## config.mk

```make
export PLATFORM = asap7
export DESIGN_NAME = tick_gen_flat
export DESIGN_NICKNAME = d
export VERILOG_FILES = /design/src/rtl/tick_gen_pkg.sv /design/src/rtl/tick_gen_if.sv /design/src/rtl/tick_gen_prescaler.sv /design/src/rtl/tick_gen.sv /design/src/flat_wrapper.sv
export SDC_FILE = /design/constraint.sdc
export NUM_CORES = 1
export LEC_CHECK = 0
export ABC_AREA = 1
export BUFFER_PORTS_ARGS = -buffer_cell BUFx2_ASAP7_75t_R
export CAP_MARGIN = 10
export CORE_MARGIN = 0.75
export CORE_UTILIZATION = 35
export CORNER = TC
export DETAILED_ROUTE_END_ITERATION = 8
export HOLD_SLACK_MARGIN = 10.0
export SETUP_SLACK_MARGIN = 50.0
export SYNTH_ARGS = -nofsm -noshare
export SYNTH_HDL_FRONTEND = slang
export SYNTH_SLANG_ARGS = --single-unit
export TNS_END_PERCENT = 1
```

## constraint.sdc

```tcl
# times in ps, capacitances in fF
create_clock -name i_clk -period 640 [get_ports i_clk]
set_input_delay 64 -clock i_clk [delete_from_list [all_inputs] [get_ports i_clk]]
set_output_delay 64 -clock i_clk [all_outputs]
set_load 0.5 [all_outputs]
```

## src/rtl/tick_gen_pkg.sv

```systemverilog
// rtl/tick_gen_pkg.sv - shared state encoding, default period and period clamp for tick_gen
package tick_gen_pkg;

    typedef enum logic [1:0] {
        ST_IDLE  = 2'd0,
        ST_RUN   = 2'd1,
        ST_PAUSE = 2'd2
    } state_t;

    localparam int unsigned DEF_CLK_HZ  = 50_000_000;
    localparam int unsigned DEF_TICK_HZ = 10;
    localparam int unsigned DEF_PERIOD  = DEF_CLK_HZ / DEF_TICK_HZ;

    // Reset-time period in clocks for a given clock/strobe rate pair.
    function automatic int unsigned default_period(input int unsigned clk_hz,
                                                   input int unsigned tick_hz);
        return clk_hz / tick_hz;
    endfunction

    // A period of zero clocks is meaningless; treat it as one clock.
    function automatic logic [31:0] clamp_period(input logic [31:0] p);
        return (p == 32'd0) ? 32'd1 : p;
    endfunction

endpackage

```

## src/rtl/tick_gen_if.sv

```systemverilog
// rtl/tick_gen_if.sv - control/strobe bundle between tick_gen and its controller
// Signals: start, stop, clear, period_ld, period_in (controller -> tick_gen);
//          pulse, running, tick_cnt (tick_gen -> consumers).
// Optional macro TICK_GEN_BURST_EN adds burst_len (in) and done (out).
interface tick_gen_if #(
    parameter int CNT_W  = 26,
    parameter int TCNT_W = 8
);
    logic              start;
    logic              stop;
    logic              clear;
    logic              period_ld;
    logic [CNT_W-1:0]  period_in;
    logic              pulse;
    logic              running;
    logic [TCNT_W-1:0] tick_cnt;
`ifdef TICK_GEN_BURST_EN
    logic [TCNT_W-1:0] burst_len;
    logic              done;

    modport master (
        output start, stop, clear, period_ld, period_in, burst_len,
        input  pulse, running, tick_cnt, done
    );
    modport slave (
        input  start, stop, clear, period_ld, period_in, burst_len,
        output pulse, running, tick_cnt, done
    );
`else
    modport master (
        output start, stop, clear, period_ld, period_in,
        input  pulse, running, tick_cnt
    );
    modport slave (
        input  start, stop, clear, period_ld, period_in,
        output pulse, running, tick_cnt
    );
`endif
endinterface

```

## src/rtl/tick_gen_prescaler.sv

```systemverilog
// rtl/tick_gen_prescaler.sv - period counter with pending-period register and wrap detect
// Ports: i_clk, i_rst (async active-low), i_count_en (advance this clock),
//        i_cnt_clr (force count to zero), i_apply_idle (controller idle, pending
//        period may be applied), i_period_ld/i_period_in (load pending period),
//        o_wrap (terminal count reached on an advancing clock).
module tick_prescaler
    import tick_gen_pkg::*;
#(
    parameter int               CNT_W      = 26,
    parameter logic [CNT_W-1:0] RST_PERIOD = CNT_W'(DEF_PERIOD)
) (
    input  logic             i_clk,
    input  logic             i_rst,
    input  logic             i_count_en,
    input  logic             i_cnt_clr,
    input  logic             i_apply_idle,
    input  logic             i_period_ld,
    input  logic [CNT_W-1:0] i_period_in,
    output logic             o_wrap
);

    logic [CNT_W-1:0] r_cnt;
    logic [CNT_W-1:0] r_period_q;
    logic [CNT_W-1:0] r_pend_q;
    logic             r_pend_v;

    logic             w_term;
    logic             w_apply;
    logic [CNT_W-1:0] w_ld_val;

    assign w_term   = (r_cnt == (r_period_q - CNT_W'(1)));
    assign o_wrap   = i_count_en && w_term;
    // Pending period only takes effect at a period boundary or while idle,
    // so the running count can never overshoot the active period.
    assign w_apply  = r_pend_v && (o_wrap || i_apply_idle);
    assign w_ld_val = CNT_W'(clamp_period(32'(i_period_in)));

    always_ff @(posedge i_clk or negedge i_rst) begin
        if (!i_rst) begin
            r_cnt      <= '0;
            r_period_q <= RST_PERIOD;
            r_pend_q   <= RST_PERIOD;
            r_pend_v   <= 1'b0;
        end else begin
            if (i_cnt_clr || o_wrap) begin
                r_cnt <= '0;
            end else if (i_count_en) begin
                r_cnt <= r_cnt + CNT_W'(1);
            end

            // Apply uses the old pending value; a same-cycle load becomes the next pending one.
            if (w_apply) begin
                r_period_q <= r_pend_q;
            end
            if (i_period_ld) begin
                r_pend_q <= w_ld_val;
                r_pend_v <= 1'b1;
            end else if (w_apply) begin
                r_pend_v <= 1'b0;
            end
        end
    end

endmodule

```

## src/rtl/tick_gen.sv

```systemverilog
// rtl/tick_gen.sv - programmable-period one-clock strobe generator with start/pause/resume/clear
// Ports: i_clk (rising edge), i_rst (async active-low), bus (tick_gen_if.slave:
//        start, stop, clear, period_ld, period_in in; pulse, running, tick_cnt out).
// Optional macro TICK_GEN_BURST_EN: burst_len in, done out; stops after burst_len pulses.
module tick_gen
    import tick_gen_pkg::*;
#(
    parameter int unsigned CLK_HZ  = DEF_CLK_HZ,
    parameter int unsigned TICK_HZ = DEF_TICK_HZ,
    parameter int          CNT_W   = 26,
    parameter int          TCNT_W  = 8
) (
    input  logic       i_clk,
    input  logic       i_rst,
    tick_gen_if.slave  bus
);

    localparam logic [CNT_W-1:0] RST_PERIOD = CNT_W'(default_period(CLK_HZ, TICK_HZ));

    state_t            r_state;
    state_t            w_next;
    logic              w_idle;
    logic              w_count_en;
    logic              w_wrap;
    logic              w_final;
    logic              r_pulse;
    logic              r_running;
    logic [TCNT_W-1:0] r_tick_cnt;

    assign w_idle     = (r_state == ST_IDLE);
    // stop and clear both win over the count, so a terminal-count cycle with either emits nothing.
    assign w_count_en = (r_state == ST_RUN) && !bus.stop && !bus.clear;

    tick_prescaler #(
        .CNT_W      (CNT_W),
        .RST_PERIOD (RST_PERIOD)
    ) u_prescaler (
        .i_clk        (i_clk),
        .i_rst        (i_rst),
        .i_count_en   (w_count_en),
        .i_cnt_clr    (bus.clear || w_idle),
        .i_apply_idle (w_idle),
        .i_period_ld  (bus.period_ld),
        .i_period_in  (bus.period_in),
        .o_wrap       (w_wrap)
    );

`ifdef TICK_GEN_BURST_EN
    logic [TCNT_W-1:0] r_blen;
    logic [TCNT_W-1:0] r_bcnt;
    logic              r_done;

    // Final pulse of a burst: r_bcnt counts pulses already emitted in this burst.
    assign w_final = w_wrap && (r_blen != '0) && (r_bcnt == (r_blen - TCNT_W'(1)));

    always_ff @(posedge i_clk or negedge i_rst) begin
        if (!i_rst) begin
            r_blen <= '0;
            r_bcnt <= '0;
            r_done <= 1'b0;
        end else begin
            r_done <= w_final;
            if (w_idle && (w_next == ST_RUN)) begin
                r_blen <= bus.burst_len;
                r_bcnt <= '0;
            end else if (w_wrap) begin
                r_bcnt <= r_bcnt + TCNT_W'(1);
            end
        end
    end

    assign bus.done = r_done;
`else
    assign w_final = 1'b0;
`endif

    always_ff @(posedge i_clk or negedge i_rst) begin
        if (!i_rst) begin
            r_state <= ST_IDLE;
        end else begin
            r_state <= w_next;
        end
    end

    always_comb begin
        w_next = r_state;
        case (r_state)
            ST_IDLE: begin
                if (bus.start) begin
                    w_next = ST_RUN;
                end
            end
            ST_RUN: begin
                if (bus.stop) begin
                    w_next = ST_PAUSE;
                end else if (w_final) begin
                    w_next = ST_IDLE;
                end
            end
            ST_PAUSE: begin
                if (!bus.stop && bus.start) begin
                    w_next = ST_RUN;
                end
            end
            default: begin
                w_next = ST_IDLE;
            end
        endcase
        if (bus.clear) begin
            w_next = ST_IDLE;
        end
    end

    always_ff @(posedge i_clk or negedge i_rst) begin
        if (!i_rst) begin
            r_pulse    <= 1'b0;
            r_running  <= 1'b0;
            r_tick_cnt <= '0;
        end else begin
            r_pulse   <= w_wrap;
            r_running <= (w_next == ST_RUN);
            if (bus.clear) begin
                r_tick_cnt <= '0;
            end else if (w_wrap) begin
                r_tick_cnt <= r_tick_cnt + TCNT_W'(1);
            end
        end
    end

    assign bus.pulse    = r_pulse;
    assign bus.running  = r_running;
    assign bus.tick_cnt = r_tick_cnt;

endmodule

```

## src/flat_wrapper.sv

```systemverilog
// flat-port wrapper written by rule: the top's interface ports become plain ports
module tick_gen_flat import tick_gen_pkg::*;
#(
    parameter int unsigned CLK_HZ  = DEF_CLK_HZ,
    parameter int unsigned TICK_HZ = DEF_TICK_HZ,
    parameter int          CNT_W   = 26,
    parameter int          TCNT_W  = 8
)
  (i_clk, i_rst, bus_start, bus_stop, bus_clear, bus_period_ld, bus_period_in, bus_pulse, bus_running, bus_tick_cnt);
  tick_gen_if #(.CNT_W(CNT_W), .TCNT_W(TCNT_W)) bus_i ();
  input  logic i_clk;
  input  logic i_rst;
  input wire logic [$bits(bus_i.start)-1:0] bus_start;
  input wire logic [$bits(bus_i.stop)-1:0] bus_stop;
  input wire logic [$bits(bus_i.clear)-1:0] bus_clear;
  input wire logic [$bits(bus_i.period_ld)-1:0] bus_period_ld;
  input wire logic [$bits(bus_i.period_in)-1:0] bus_period_in;
  output wire logic [$bits(bus_i.pulse)-1:0] bus_pulse;
  output wire logic [$bits(bus_i.running)-1:0] bus_running;
  output wire logic [$bits(bus_i.tick_cnt)-1:0] bus_tick_cnt;
  assign bus_i.start = bus_start;
  assign bus_i.stop = bus_stop;
  assign bus_i.clear = bus_clear;
  assign bus_i.period_ld = bus_period_ld;
  assign bus_i.period_in = bus_period_in;
  assign bus_pulse = bus_i.pulse;
  assign bus_running = bus_i.running;
  assign bus_tick_cnt = bus_i.tick_cnt;
  tick_gen #(.CLK_HZ(CLK_HZ), .TICK_HZ(TICK_HZ), .CNT_W(CNT_W), .TCNT_W(TCNT_W)) u_core (.i_clk(i_clk), .i_rst(i_rst), .bus(bus_i));
endmodule
```

==> results.json, run 1 <==
{
  "place_hpwl_um": 1586,
  "area_growth_pct": 10.86,
  "cellInternalPower_mw": 0.2801,
  "grt_max_degree": 57,
  "core-area_um2": 311.8,
  "die-area_um2": 371.8,
  "cts_tree": "built",
  "grt_usage_pct": 6.756,
  "clock_power_share_pct": 19.0,
  "ir_worst_vdd_v": 0.001564,
  "post-cts-setup-buffers": 0,
  "die_w_um": 19.28,
  "powerDensity_nw_per_um2": 4418,
  "cap_violations": 0,
  "grt_overflow": 0,
  "nNetsFinal": 1007,
  "setup_tns_ps": 0,
  "cts.sinks": 90,
  "slew_headroom_pct": 29.99,
  "crit_required_ps": 690,
  "via_per_inst": 6.161,
  "r2r_end": "u_core.u_prescaler.r_period_q[0]$_DFFE_PN0P_",
  "yosys-top-cells-area": "DFFASRHQNx1 31%, NOR2x1 9.6%, NAND2x1 8.4%",
  "synth_cell_types": 37,
  "htreeDepth": 3,
  "io_buffers": 41,
  "status": "completed",
  "io_pins": 42,
  "wl_per_cell_um": 1.775,
  "grt_pass1_vias": 6385,
  "holdWs_ps": 12.77,
  "synthCells": 829,
  "ys_seq_area_share_pct": 30.83,
  "worstSetupEndpointType": "register",
  "synth_top_area_share_pct": 30.83,
  "drtAntennaViolNets": 0,
  "critPathMaxFanout": 28,
  "routed_wirelength_um": 1968,
  "fmax_mhz": 1892,
  "max-clock-path-buffers": 2,
  "insertedDiodeCount": 0,
  "total_power_mw": 0.5421,
  "cts_made_buffers": 9,
  "drt_first_pass_iters": 3,
  "hold_viol": 0,
  "drive_above_1_share_pct": 24.41,
  "p_sw_mw": 0.2619,
  "grt_pass1_wl_um": 3178,
  "rr_worst_depth": 13,
  "r2r_setup_slack_ps": 111,
  "rows": 65,
  "start_util_pct": 35.50,
  "fin_crit_ps": 528.5,
  "setup_viol": 0,
  "skew_ps": 5.806,
  "insertion_delay_ps": 69,
  "r2r_start": "u_core.u_prescaler.r_period_q[1]$_DFFE_PN0P_",
  "die_h_um": 19.28,
  "gp_congestion": 0.5439,
  "comb_power_share_pct": 51.4,
  "swShare_pct": 48.31,
  "p_seq_share_pct": 29.6,
  "start_kind": "register",
  "syn-mean-instance-area_um2": 0.1335,
  "path_clk_slew_ps": 30,
  "path_class": "register to register",
  "root_buffer": "BUFx4",
  "worst_slew_pin_slew_ps": 224.0,
  "cp.arrival_ps": 579,
  "netlist_area_um2": 110.7,
  "routed-via-count": 6832,
  "drc_errors": 0,
  "hold_path_class": "input port to asynchronous set/reset pin",
  "power_leakage_nw": 76.42,
  "report.final.slew_viol_count": 0,
  "fin_crit_sh_pct": 82.58,
  "drtIter0Drc": 71,
  "rsz0062_at_grt": "false",
  "yosysWarnings": 1,
  "yosys_register_bits": 90,
  "synth_top_area_cell": "DFFASRHQNx1"
}
-- layout make-up --
type / count / area, µm²
clock buffer: 10 / 1.123
clock inverter: 5 / 0.7727
fill: 1579 / 189.1
inverter: 126 / 5.570
multi-input combinational: 587 / 67.94
sequential: 90 / 34.12
tap: 130 / 3.791
tie: 90 / 3.937
timing repair buffer: 71 / 5.438
-- layer usage --
layer	track usage [%]	vias up	routed length, µm
M1	-	2778	-
M3	13.47	189	949
M7	0	-	0
M4	1.490	18	91
M5	1.088	0	21
M2	16.80	3847	905
M6	0	0	0
-- logic make-up (layout without fill, tap and decap cells) --
logic type                count (synthesis)  in the layout  synth area share, %
and+or+nand+nor                         406            406                40.21
xor gates and xnor gates                 72             72                10.45
buffers and inverters                   151            212                7.746
DFF                                      90             90                30.83
other                                     1             90              0.03952
AOI/OAI and AO/OA                       109            109                10.74
-- worst max path at each step --
stage                                                          to                                         start  slack, ps
floorplan           u_core.u_prescaler.r_period_q[14]$_DFFE_PN1P_  u_core.u_prescaler.r_period_q[1]$_DFFE_PN0P_        178
global placement     u_core.u_prescaler.r_period_q[0]$_DFFE_PN0P_  u_core.u_prescaler.r_period_q[1]$_DFFE_PN0P_        128
detailed placement   u_core.u_prescaler.r_period_q[0]$_DFFE_PN0P_  u_core.u_prescaler.r_period_q[1]$_DFFE_PN0P_        117
CTS                  u_core.u_prescaler.r_period_q[0]$_DFFE_PN0P_  u_core.u_prescaler.r_period_q[1]$_DFFE_PN0P_        118
global route         u_core.u_prescaler.r_period_q[1]$_DFFE_PN0P_  u_core.u_prescaler.r_period_q[0]$_DFFE_PN0P_         97
finish               u_core.u_prescaler.r_period_q[0]$_DFFE_PN0P_  u_core.u_prescaler.r_period_q[1]$_DFFE_PN0P_        111
-- placed cells by master, fill, tap and decap left out, drive strengths merged --
cell / count
NOR2: 147
NAND2: 134
INV: 130
DFFASRHQN: 90
TIEHI: 90
BUF: 81
NAND3: 54
OAI21: 52
XOR2: 52
AO21: 36
XNOR2: 20
NOR3: 19
AND2: 18
AND3: 13
AOI21: 11
OR3: 6
OR4: 6
AND4: 5
AOI22: 3
OA21: 2
OR5: 2
OA211: 1
AO31: 1
OAI22: 1
AND5: 1
OR2: 1
AO32: 1
AO22: 1
CKINVDC: 1
-- critical path, stage by stage, from the launching register on --
cell         delay [ps]
DFFASRHQNx1          90
NAND2x2              38
NOR2x2               36
NAND2x2              42
NOR2x2               25
AND2x2               28
XOR2x2               40
INVx1                20
NAND3x2              23
NOR2x2               19
AOI21x1              25
BUFx3                57
OAI21x1              28
NAND2x2              17
-- sequential cells by signal, indices dropped and copies added (netlist names) --
| signal | count |
|---|---|
| u_core.bus.pulse | 1 |
| u_core.bus.tick_cnt | 8 |
| u_core.r_state | 2 |
| u_core.u_prescaler.r_cnt | 26 |
| u_core.u_prescaler.r_pend_q | 26 |
| u_core.u_prescaler.r_pend_v | 1 |
| u_core.u_prescaler.r_period_q | 26 |
-- synth_stat cells (all sizes together) --
| library cell | n |
|---|---|
| AND2 | 18 |
| AND3 | 13 |
| AND4 | 5 |
| AND5 | 1 |
| AO21 | 36 |
| AO22 | 1 |
| AO31 | 1 |
| AO32 | 1 |
| AOI21 | 11 |
| AOI22 | 3 |
| BUF | 25 |
| DFFASRHQN | 90 |
| INV | 126 |
| NAND2 | 134 |
| NAND3 | 54 |
| NOR2 | 147 |
| NOR3 | 19 |
| OA21 | 2 |
| OA211 | 1 |
| OAI21 | 52 |
| OAI22 | 1 |
| OR2 | 1 |
| OR3 | 6 |
| OR4 | 6 |
| OR5 | 2 |
| TIEHI | 1 |
| XNOR2 | 20 |
| XOR2 | 52 |
-- stage by stage --
stage / instances / cell area (µm²) / setup WS [ps] / utilization, %
floorplan: 918 / 114.6 / 178.2 / -
global placement: 1069 / 119.0 / 128.0 / 38.16
detailed placement: 1069 / 119.0 / 117.2 / 38.16
CTS: 1104 / 122.3 / 117.6 / 39.23
global route: 1109 / 122.7 / 96.77 / 39.35
finish: 1109 / 122.7 / 111.5 / 39.35
-- what timing repair did --
item                      CTS  global route
hold endpoints to repair   20             5
hold buffers               20             5
gates resized for setup     0             0
-- power by group through the flow --
stage / sequential, mW / combinational (mW) / clock (mW)
5_1_grt: 0.162 / 0.294 / 0.110
3_3_place_gp: 0.164 / 0.276 / 0
2_1_floorplan: 0.158 / 0.258 / 0
6_report: 0.161 / 0.279 / 0.103
4_1_cts: 0.161 / 0.280 / 0.105
3_5_place_dp: 0.165 / 0.278 / 0
Power figures use the tool's default switching activity.
==> inputs of run 2 (changes only) <==
clock period = 510 ps   (was 640 ps; I/O delays follow)
==> run 2 against run 1 <==
Net effect:
- final area increased by 4.8%
- global-route usage increased by 0.33 points
- final cell count increased by 5.1%
- clock skew decreased by 0.38 ps
- clock-buffer cell count unchanged
- register-to-register slack got worse by 53 ps
- first-iteration DRC count decreased by 7.0%
- combinational power increased by 41%
- hold slack improved by 2.4 ps
- clock power increased by 19%
- critical path type unchanged
==> results.json, run 2 (synthesis gave the netlist of run 1 again) <==
{
  "io_buffers": 41,
  "gp_congestion": 0.5503,
  "grt_pass1_vias": 6419,
  "top_regs": "u_core.u_prescaler.r_cnt (26), u_core.u_prescaler.r_pend_q (26), u_core.u_prescaler.r_period_q (26)",
  "r2r_end": "u_core.u_prescaler.r_cnt[21]$_DFFE_PN0P_",
  "setup_tns_ps": 0,
  "start_kind": "register",
  "report.final.slew_viol_count": 0,
  "crit_chain": "NAND2x2 -> NOR2x2 -> NAND2x2 -> BUFx3 -> NOR3x1 -> XNOR2x2 -> NAND2x2 -> INVx3 -> NAND3x2 -> NOR2x2 -> AOI21x1 -> NAND2x2 -> BUFx8 -> NOR2x1",
  "mostFrequentLayoutCell": "INVx1",
  "insertion_delay_ps": 69,
  "grt_usage_pct": 7.089,
  "insertedDiodeCount": 0,
  "area_growth_pct": 16.19,
  "worst_slew_pin_slew_ps": 234.0,
  "p_sw_mw": 0.3397,
  "rows": 65,
  "setup_viol": 0,
  "fin_crit_sh_pct": 88.61,
  "cts.sinks": 90,
  "core-area_um2": 311.8,
  "clock_power_share_pct": 17.4,
  "critPathMaxFanout": 12,
  "holdWs_ps": 15.19,
  "cp_slowest_cell": "DFFASRHQNx1",
  "skew_ps": 5.424,
  "routed-via-count": 7042,
  "r2r_setup_slack_ps": 58,
  "hp-start": "bus_stop",
  "worstSetupEndpointType": "register",
  "max-clock-path-buffers": 2,
  "cts_made_buffers": 9,
  "root_buffer": "BUFx4",
  "die_h_um": 19.28,
  "crit_required_ps": 562,
  "final_cell_mix": "122 x INVx1, 117 x NOR2x1, 105 x NAND2x1",
  "swShare_pct": 47.83,
  "cp.arrival_ps": 504,
  "nFillCells": 1588,
  "place_hpwl_um": 1629,
  "wl_per_cell_um": 1.797,
  "start_util_pct": 35.50,
  "seq_area_um2": 34.12,
  "holdPathStages": 4,
  "hold_viol": 0,
  "slowest_delay_ps": 73,
  "nNetsFinal": 1063,
  "cellInternalPower_mw": 0.3704,
  "fin_crit_ps": 451.9,
  "cts_tree": "built",
  "fmax_mhz": 2213,
  "grt_max_degree": 62,
  "hold_path_class": "input port to register",
  "die_w_um": 19.28,
  "drc_errors": 0,
  "slew_headroom_pct": 26.89,
  "grt_pass1_wl_um": 3330,
  "r2r_start": "u_core.u_prescaler.r_period_q[0]$_DFFE_PN0P_",
  "powerDensity_nw_per_um2": 5523,
  "p_seq_share_pct": 27.2,
  "drt_first_pass_iters": 4,
  "cp-endpoint": "u_core.u_prescaler.r_cnt[21]$_DFFE_PN0P_",
  "path_class": "register to register",
  "drtIter0Drc": 66,
  "status": "completed",
  "multi_input_area_um2": 68.37,
  "worst_path_most_repeated_cell": "NAND2x2",
  "ir_worst_vdd_v": 0.001688,
  "rsz0062_at_grt": "true",
  "drive_above_1_share_pct": 29.25,
  "rr_worst_depth": 14,
  "cap_violations": 0,
  "drtAntennaViolNets": 0,
  "via_per_inst": 6.039,
  "power_leakage_nw": 85.92,
  "grt_overflow": 0,
  "io_pins": 42,
  "routed_wirelength_um": 2095,
  "path_clk_slew_ps": 30,
  "htreeDepth": 3,
  "die-area_um2": 371.8,
  "comb_power_share_pct": 55.4,
  "critPathLaunch": "u_core.u_prescaler.r_period_q[0]$_DFFE_PN0P_"
}
[run 2: timing repair]
item | CTS | global route
pin swaps | 3 | 11
setup endpoints to repair | 53 | 46
setup buffers | 13 | 20
resized for setup | 1 | 17
cloned | 0 | 2
hold buffers | 28 | 4
hold endpoints to repair | 28 | 5
[run 2: stage by stage]
stage,power [mW],setup slack [ps],instance area [µm²],utilization (%),instances
after floorplan,0.5219,52.40,114.6,-,918
after global routing,0.7412,42.78,128.6,41.24,1166
after global placement,0.5624,30.78,120.3,38.57,1083
final,0.7102,58.07,128.6,41.24,1166
after detailed placement,0.5641,30.68,120.3,38.57,1083
after CTS,0.6989,51.03,125.6,40.28,1140
[run 2: final cells by class]
| class | instances | area share (%) |
|---|---|---|
| clock inverter | 6 | 0.7936 |
| clock buffer | 10 | 0.7710 |
| timing repair buffer | 127 | 8.390 |
| tie | 90 | 3.061 |
| sequential | 90 | 26.53 |
| multi-input combinational | 587 | 53.16 |
| inverter | 126 | 4.342 |
| tap | 130 | 2.948 |
[run 2: how the worst min path moves through the flow]
stage	end	slack (ps)
3_5_place_dp	u_core.bus.tick_cnt[3]$_DFFE_PN0P_	59
2_1_floorplan	u_core.u_prescaler.r_pend_q[11]$_DFFE_PN1P_	24
6_report	u_core.r_state[1]$_DFF_PN0_	15
5_1_grt	u_core.u_prescaler.r_pend_q[16]$_DFFE_PN0P_	10
3_3_place_gp	u_core.bus.tick_cnt[3]$_DFFE_PN0P_	58
4_1_cts	u_core.r_state[1]$_DFF_PN0_	13
[run 2: critical path: cells and delay by family, from the launching register on]
family	cells	cell delay [ps]
AOI/OAI and AO/OA	1	35
xor gates and xnor gates	1	38
and+or+nand+nor	9	198
buffers and inverters	3	81
DFF	1	73
[run 2: metal layers]
| layer | wire length, µm | up-vias | global-route usage [%] |
|---|---|---|---|
| M1 | - | 2889 | - |
| M2 | 942 | 3920 | 18.20 |
| M3 | 1026 | 215 | 13.78 |
| M4 | 107 | 18 | 1.617 |
| M5 | 19 | 0 | 0.9322 |
| M6 | 0 | 0 | 0 |
| M7 | 0 | - | 0 |
[run 2: power by group through the flow]
stage                     clock network, mW  registers (mW)  logic, mW
after floorplan                           0           0.198      0.324
after global placement                    0           0.200      0.362
after detailed placement                  0           0.201      0.363
after CTS                             0.126           0.194      0.379
after global routing                  0.132           0.195      0.414
final                                 0.123           0.194      0.393
